`config.mk`:
```
export PLATFORM = ihp-sg13g2
export DESIGN_NAME = fft32_sdf_stage4
export DESIGN_NICKNAME = d
export VERILOG_FILES = /design/src/rtl/fft32_pkg.sv /design/src/rtl/cmul_round_sat.sv /design/src/rtl/fft32_sdf_stage4.sv
export SDC_FILE = /design/constraint.sdc
export NUM_CORES = 2
export LEC_CHECK = 0
export BUFFER_PORTS_ARGS = -buffer_cell sg13g2_buf_2
export CAP_MARGIN = 20
export CORE_ASPECT_RATIO = 0.9
export CORE_MARGIN = 35
export CORE_UTILIZATION = 70
export CTS_BUF_LIST = sg13g2_buf_4
export CTS_CLUSTER_DIAMETER = 100
export DETAILED_ROUTE_END_ITERATION = 6
export GPL_ROUTABILITY_DRIVEN = 0
export PLACE_DENSITY = 0.89
export SLEW_MARGIN = 20
export SYNTH_ARGS = -nofsm -noshare
export SYNTH_HDL_FRONTEND = slang
export SYNTH_SLANG_ARGS = --single-unit
```
`constraint.sdc`:
```
create_clock -name i_clk -period 11.6 [get_ports i_clk]
set_clock_uncertainty 0.2 [all_clocks]
set_input_delay 0.58 -clock i_clk [delete_from_list [all_inputs] [get_ports i_clk]]
set_output_delay 0.58 -clock i_clk [all_outputs]
set_load 0.01 [all_outputs]
```
`src/rtl/fft32_pkg.sv`:
```
// Shared constants and types for the 32-point radix-2 DIF SDF FFT pipeline.
package fft32_pkg;

    localparam int unsigned DW      = 11;
    localparam int unsigned TW      = 11;
    localparam int unsigned OW      = DW + 1;
    localparam int unsigned TW_FRAC = 10;
    localparam int unsigned ROUND_K = 512;

    // Feedback delay length of stages 1..5.
    localparam int unsigned STAGE_DELAY [5] = '{16, 8, 4, 2, 1};

    typedef enum logic {
        PhFill = 1'b0,
        PhBfly = 1'b1
    } phase_e;

endpackage

```
`src/rtl/cmul_round_sat.sv`:
```
// Complex multiply by a Q1.10 twiddle, round half up, then saturate to OW bits.
module cmul_round_sat
    import fft32_pkg::*;
#(
    parameter int unsigned XW   = 12,
    parameter int unsigned WW   = 11,
    parameter int unsigned OW   = 12,
    parameter int unsigned FRAC = TW_FRAC,
    parameter int unsigned RND  = ROUND_K
) (
    input  logic signed [XW-1:0] x_re_i,
    input  logic signed [XW-1:0] x_im_i,
    input  logic signed [WW-1:0] w_re_i,
    input  logic signed [WW-1:0] w_im_i,
    output logic signed [OW-1:0] y_re_o,
    output logic signed [OW-1:0] y_im_o
);

    // Two guard bits: one for the sum of products, one for the rounding add.
    localparam int unsigned PW = XW + WW + 2;

    localparam logic signed [PW-1:0] RndK = PW'(RND);
    localparam logic signed [PW-1:0] OMax = {{(PW - OW + 1){1'b0}}, {(OW - 1){1'b1}}};
    localparam logic signed [PW-1:0] OMin = ~OMax;

    logic signed [PW-1:0] p_re, p_im;
    logic signed [PW-1:0] r_re, r_im;

    always_comb begin
        p_re = PW'(x_re_i) * PW'(w_re_i) - PW'(x_im_i) * PW'(w_im_i);
        p_im = PW'(x_re_i) * PW'(w_im_i) + PW'(x_im_i) * PW'(w_re_i);
        r_re = (p_re + RndK) >>> FRAC;
        r_im = (p_im + RndK) >>> FRAC;

        if (r_re > OMax) begin
            y_re_o = OMax[OW-1:0];
        end else if (r_re < OMin) begin
            y_re_o = OMin[OW-1:0];
        end else begin
            y_re_o = r_re[OW-1:0];
        end

        if (r_im > OMax) begin
            y_im_o = OMax[OW-1:0];
        end else if (r_im < OMin) begin
            y_im_o = OMin[OW-1:0];
        end else begin
            y_im_o = r_im[OW-1:0];
        end
    end

endmodule

```
`src/rtl/fft32_sdf_stage4.sv`:
```
// Stage 4 of the 32-point SDF FFT: delay-2 feedback butterfly followed by a
// twiddle multiply (W0/W8 from an external ROM) with rounding and saturation.
module fft32_sdf_stage4 #(
    parameter int unsigned DW = fft32_pkg::DW,
    parameter int unsigned TW = fft32_pkg::TW,
    parameter int unsigned OW = DW + 1
) (
    input  logic          i_clk,
    input  logic          i_rst,
    input  logic          i_valid,
    input  logic [DW-1:0] i_data_re,
    input  logic [DW-1:0] i_data_im,
    output logic          o_rom_addr,
    input  logic [TW-1:0] i_rom_re,
    input  logic [TW-1:0] i_rom_im,
    output logic          o_valid,
    output logic [OW-1:0] o_data_re,
    output logic [OW-1:0] o_data_im
);
    import fft32_pkg::*;

    logic [4:0]           cnt_q;
    logic                 primed_q;
    logic signed [OW-1:0] dl_re_q [2];
    logic signed [OW-1:0] dl_im_q [2];
    logic                 valid_q;
    logic [OW-1:0]        data_re_q, data_im_q;

    phase_e               phase;
    logic signed [OW-1:0] in_re, in_im;
    logic signed [OW-1:0] x_re, x_im;
    logic signed [OW-1:0] dl_in_re, dl_in_im;
    logic signed [OW-1:0] y_re, y_im;

    assign phase = phase_e'(cnt_q[1]);
    assign in_re = OW'($signed(i_data_re));
    assign in_im = OW'($signed(i_data_im));

    // In BFLY the address is 0, so the ROM already returns W0.
    assign o_rom_addr = ~cnt_q[1] & cnt_q[0];

    always_comb begin
        x_re     = dl_re_q[1];
        x_im     = dl_im_q[1];
        dl_in_re = in_re;
        dl_in_im = in_im;
        if (phase == PhBfly) begin
            x_re     = dl_re_q[1] + in_re;
            x_im     = dl_im_q[1] + in_im;
            dl_in_re = dl_re_q[1] - in_re;
            dl_in_im = dl_im_q[1] - in_im;
        end
    end

    cmul_round_sat #(
        .XW   (OW),
        .WW   (TW),
        .OW   (OW),
        .FRAC (TW_FRAC),
        .RND  (ROUND_K)
    ) u_cmul (
        .x_re_i (x_re),
        .x_im_i (x_im),
        .w_re_i ($signed(i_rom_re)),
        .w_im_i ($signed(i_rom_im)),
        .y_re_o (y_re),
        .y_im_o (y_im)
    );

    always_ff @(posedge i_clk or posedge i_rst) begin
        if (i_rst) begin
            cnt_q      <= '0;
            primed_q   <= 1'b0;
            dl_re_q[0] <= '0;
            dl_re_q[1] <= '0;
            dl_im_q[0] <= '0;
            dl_im_q[1] <= '0;
            valid_q    <= 1'b0;
            data_re_q  <= '0;
            data_im_q  <= '0;
        end else begin
            // Until the first BFLY the delay line holds no real differences.
            valid_q <= i_valid & (primed_q | cnt_q[1]);
            if (i_valid) begin
                cnt_q      <= cnt_q + 5'd1;
                dl_re_q[0] <= dl_in_re;
                dl_im_q[0] <= dl_in_im;
                dl_re_q[1] <= dl_re_q[0];
                dl_im_q[1] <= dl_im_q[0];
                data_re_q  <= y_re;
                data_im_q  <= y_im;
                if (phase == PhBfly) begin
                    primed_q <= 1'b1;
                end
            end
        end
    end

    assign o_valid   = valid_q;
    assign o_data_re = data_re_q;
    assign o_data_im = data_im_q;

endmodule

```
==> flow_summary.json <==
{
  "status": "finished with violations",
  "violations": "fanout limit",
  "synth_top_area_share_pct": 16.9,
  "antenna_found_initial": 1,
  "crit_arrival_ps": 7850,
  "synthCells": 6631,
  "tap_cells": 0,
  "startpoint": "cnt_q[1]",
  "grt_overflow": 0,
  "cp.required_ps": 11610,
  "viasPerCell": 7.13,
  "wl_per_cell_um": 26.5,
  "num_vias": 45400,
  "clk_latency_ps": 350,
  "syn_nets": 6678,
  "post_cts_resized": 0,
  "ant_nets": 0,
  "ys_seq_area_share_pct": 5.35,
  "pre_cts_ws_ps": 3690,
  "cpMaxStageDelayCell": "xor2_1",
  "ys_ff_latch": 76,
  "syn_area_per_cell_um2": 10.5,
  "cts_buffers": 17,
  "postCtsSetupRepairBufs": 0,
  "dr.first_iter.drc_count": 4683,
  "clk_pin_slew_ps": 50,
  "drive_gt1_share_pct": 2.39,
  "die_x_um": 402,
  "core_area_um2": 97900,
  "yosysMostFrequentCell": "nand2_1",
  "syn_area_um2": 69500,
  "drtPass1Iterations": 5,
  "timing.final.ws_setup_ps": 3760,
  "min-delay-start": "o_data_re[9]",
  "ys_types": 39,
  "grt_util_all_layers_pct": 14.2,
  "fmax_mhz": 128,
  "dieArea_um2": 148000,
  "end_kind": "register",
  "critPathLaunchType": "register",
  "die_h_um": 369,
  "synth_area_leader_cell": "xnor2_1",
  "rsz0062_at_grt": "no",
  "syn2layout_area_growth_pct": -5.13,
  "drv_fanout": 1,
  "synth_warnings": 1,
  "drv_slew": 0,
  "critPathMaxFanout": 8,
  "period_needed_ps": 7840,
  "fill_cells": 5180,
  "grt_pass1_vias": 40100,
  "rows": 78,
  "wl_metal4_um": 23500,
  "cts_buffer_depth": 2,
  "grt_max_degree": 17,
  "cp_slowest_stage_delay_ps": 320,
  "period_share_pct": 67.6,
  "maxCapViolations": 0,
  "wirelength_um": 169000,
  "synth.top_cells.by_count": "nand2_1, xnor2_1, o21ai_1, nor2_1, buf_1",
  "r2r_start": "cnt_q[1]",
  "wl_metal2_um": 69700,
  "hpwl_um": 142000,
  "multi_input_area_um2": 57200,
  "drc_errors": 0,
  "cts.sinks": 76,
  "crit_type": "register to register",
  "utilization_pct": 67.4,
  "hold_buffers": 0,
  "setup-tns-final_ps": 0,
  "tightest_slew_ps": 818,
  "synth_ff_type": "dfrbpq_1",
  "port_buffers": 72,
  "pin_count": 73,
  "clockRootBuffer": "buf_4",
  "nNetsFinal": 6417,
  "dr_wl_metal3_um": 74000,
  "htreeDepth": 4,
  "synth_area_leaders": "xnor2_1, nand2_1, o21ai_1, nor2_1, a21oi_1",
  "slew_headroom_pct": 67.4,
  "cts_tree": "done",
  "initial_core_util_pct": 71.0,
  "finalSetupViolCount": 0,
  "num_antenna_cells": 0,
  "hold_viol": 0,
  "min_path_type": "register to register",
  "seq_area_um2": 3720,
  "grt_pass1_wl_um": 259000,
  "cp_common_cell": "buf_1"
}
critical path, delay by kind of cell, from the launching register on:
kind,cells,cell delay (ps)
buf+inv,6,1300
xor+xnor,5,1100
simple gates,14,2190
compound gates,14,2450
mux,1,160
flops,1,280
cell type report:
class	count	share of cell area [%]
Sequential cell	76	5.64
Timing Repair Buffer	498	5.68
Multi-Input combinational cell	5595	86.8
Clock buffer	17	0.374
Inverter	182	1.50
Clock inverter	4	0.0330
registers in the layout, summed over array words and instances, names as in the netlist:
signal     cells
dl_im_q       24
primed_q       1
o_data_re     12
o_valid        1
o_data_im     12
cnt_q          2
dl_re_q       24
kinds of logic (layout without fill, tap and decap cells):
group | Yosys count | after routing | share of synthesized area, %
simple gates | 2841 | 2841 | 34.7
compound gates | 1644 | 1644 | 24.1
xor+xnor | 1046 | 1046 | 21.8
buf+inv | 960 | 701 | 12.3
flops | 76 | 76 | 5.35
mux | 64 | 64 | 1.67
final timing paths:
kind	end	slack, ps	cells after the start
worst max-delay path	o_data_re[6]	3760	40
worst min-delay path	o_data_re[9]	90	2
worst max register to register	o_data_re[6]	3760	40
worst min register to register	o_data_re[9]	90	2
max in group asynchronous	o_data_re[8]	10030	6
min in group asynchronous	o_valid	490	3
layer usage:
layer | up-vias | share of wire [%] | track usage [%]
Metal1 | 21700 | - | -
Metal2 | 20000 | 41 | 32.3
Metal3 | 3565 | 44 | 22.8
Metal4 | 179 | 14 | 2.28
Metal5 | - | 1.2 | 0.250
placed cells by master, fill, tap and decap left out, types with 64 or more instances in the layout:
| master | n |
|---|---|
| buf_2 | 72 |
| and2_1 | 152 |
| nand2_1 | 911 |
| nor2_1 | 620 |
| inv_1 | 185 |
| nand4_1 | 85 |
| a221oi_1 | 134 |
| a21o_1 | 192 |
| o21ai_1 | 652 |
| xor2_1 | 237 |
| xnor2_1 | 809 |
| nor3_1 | 174 |
| mux2_1 | 64 |
| buf_1 | 426 |
| nor2b_1 | 117 |
| nand2b_1 | 164 |
| nand3_1 | 243 |
| a22oi_1 | 171 |
| dfrbpq_1 | 76 |
| or2_1 | 120 |
| a21oi_1 | 476 |
per-stage QoR:
step                      cell area, um2  hold slack (ps)  cells
final                              66000             91.4   6372
after floorplan                    69500             56.7   6631
after global routing               66000              103   6372
after global placement             65700             73.5   6351
after CTS                          66000             92.9   6372
after detailed placement           65700             77.9   6351
Power is not shown: default switching activity piles up to over one toggle a cycle in this logic, so the estimate is an artifact.
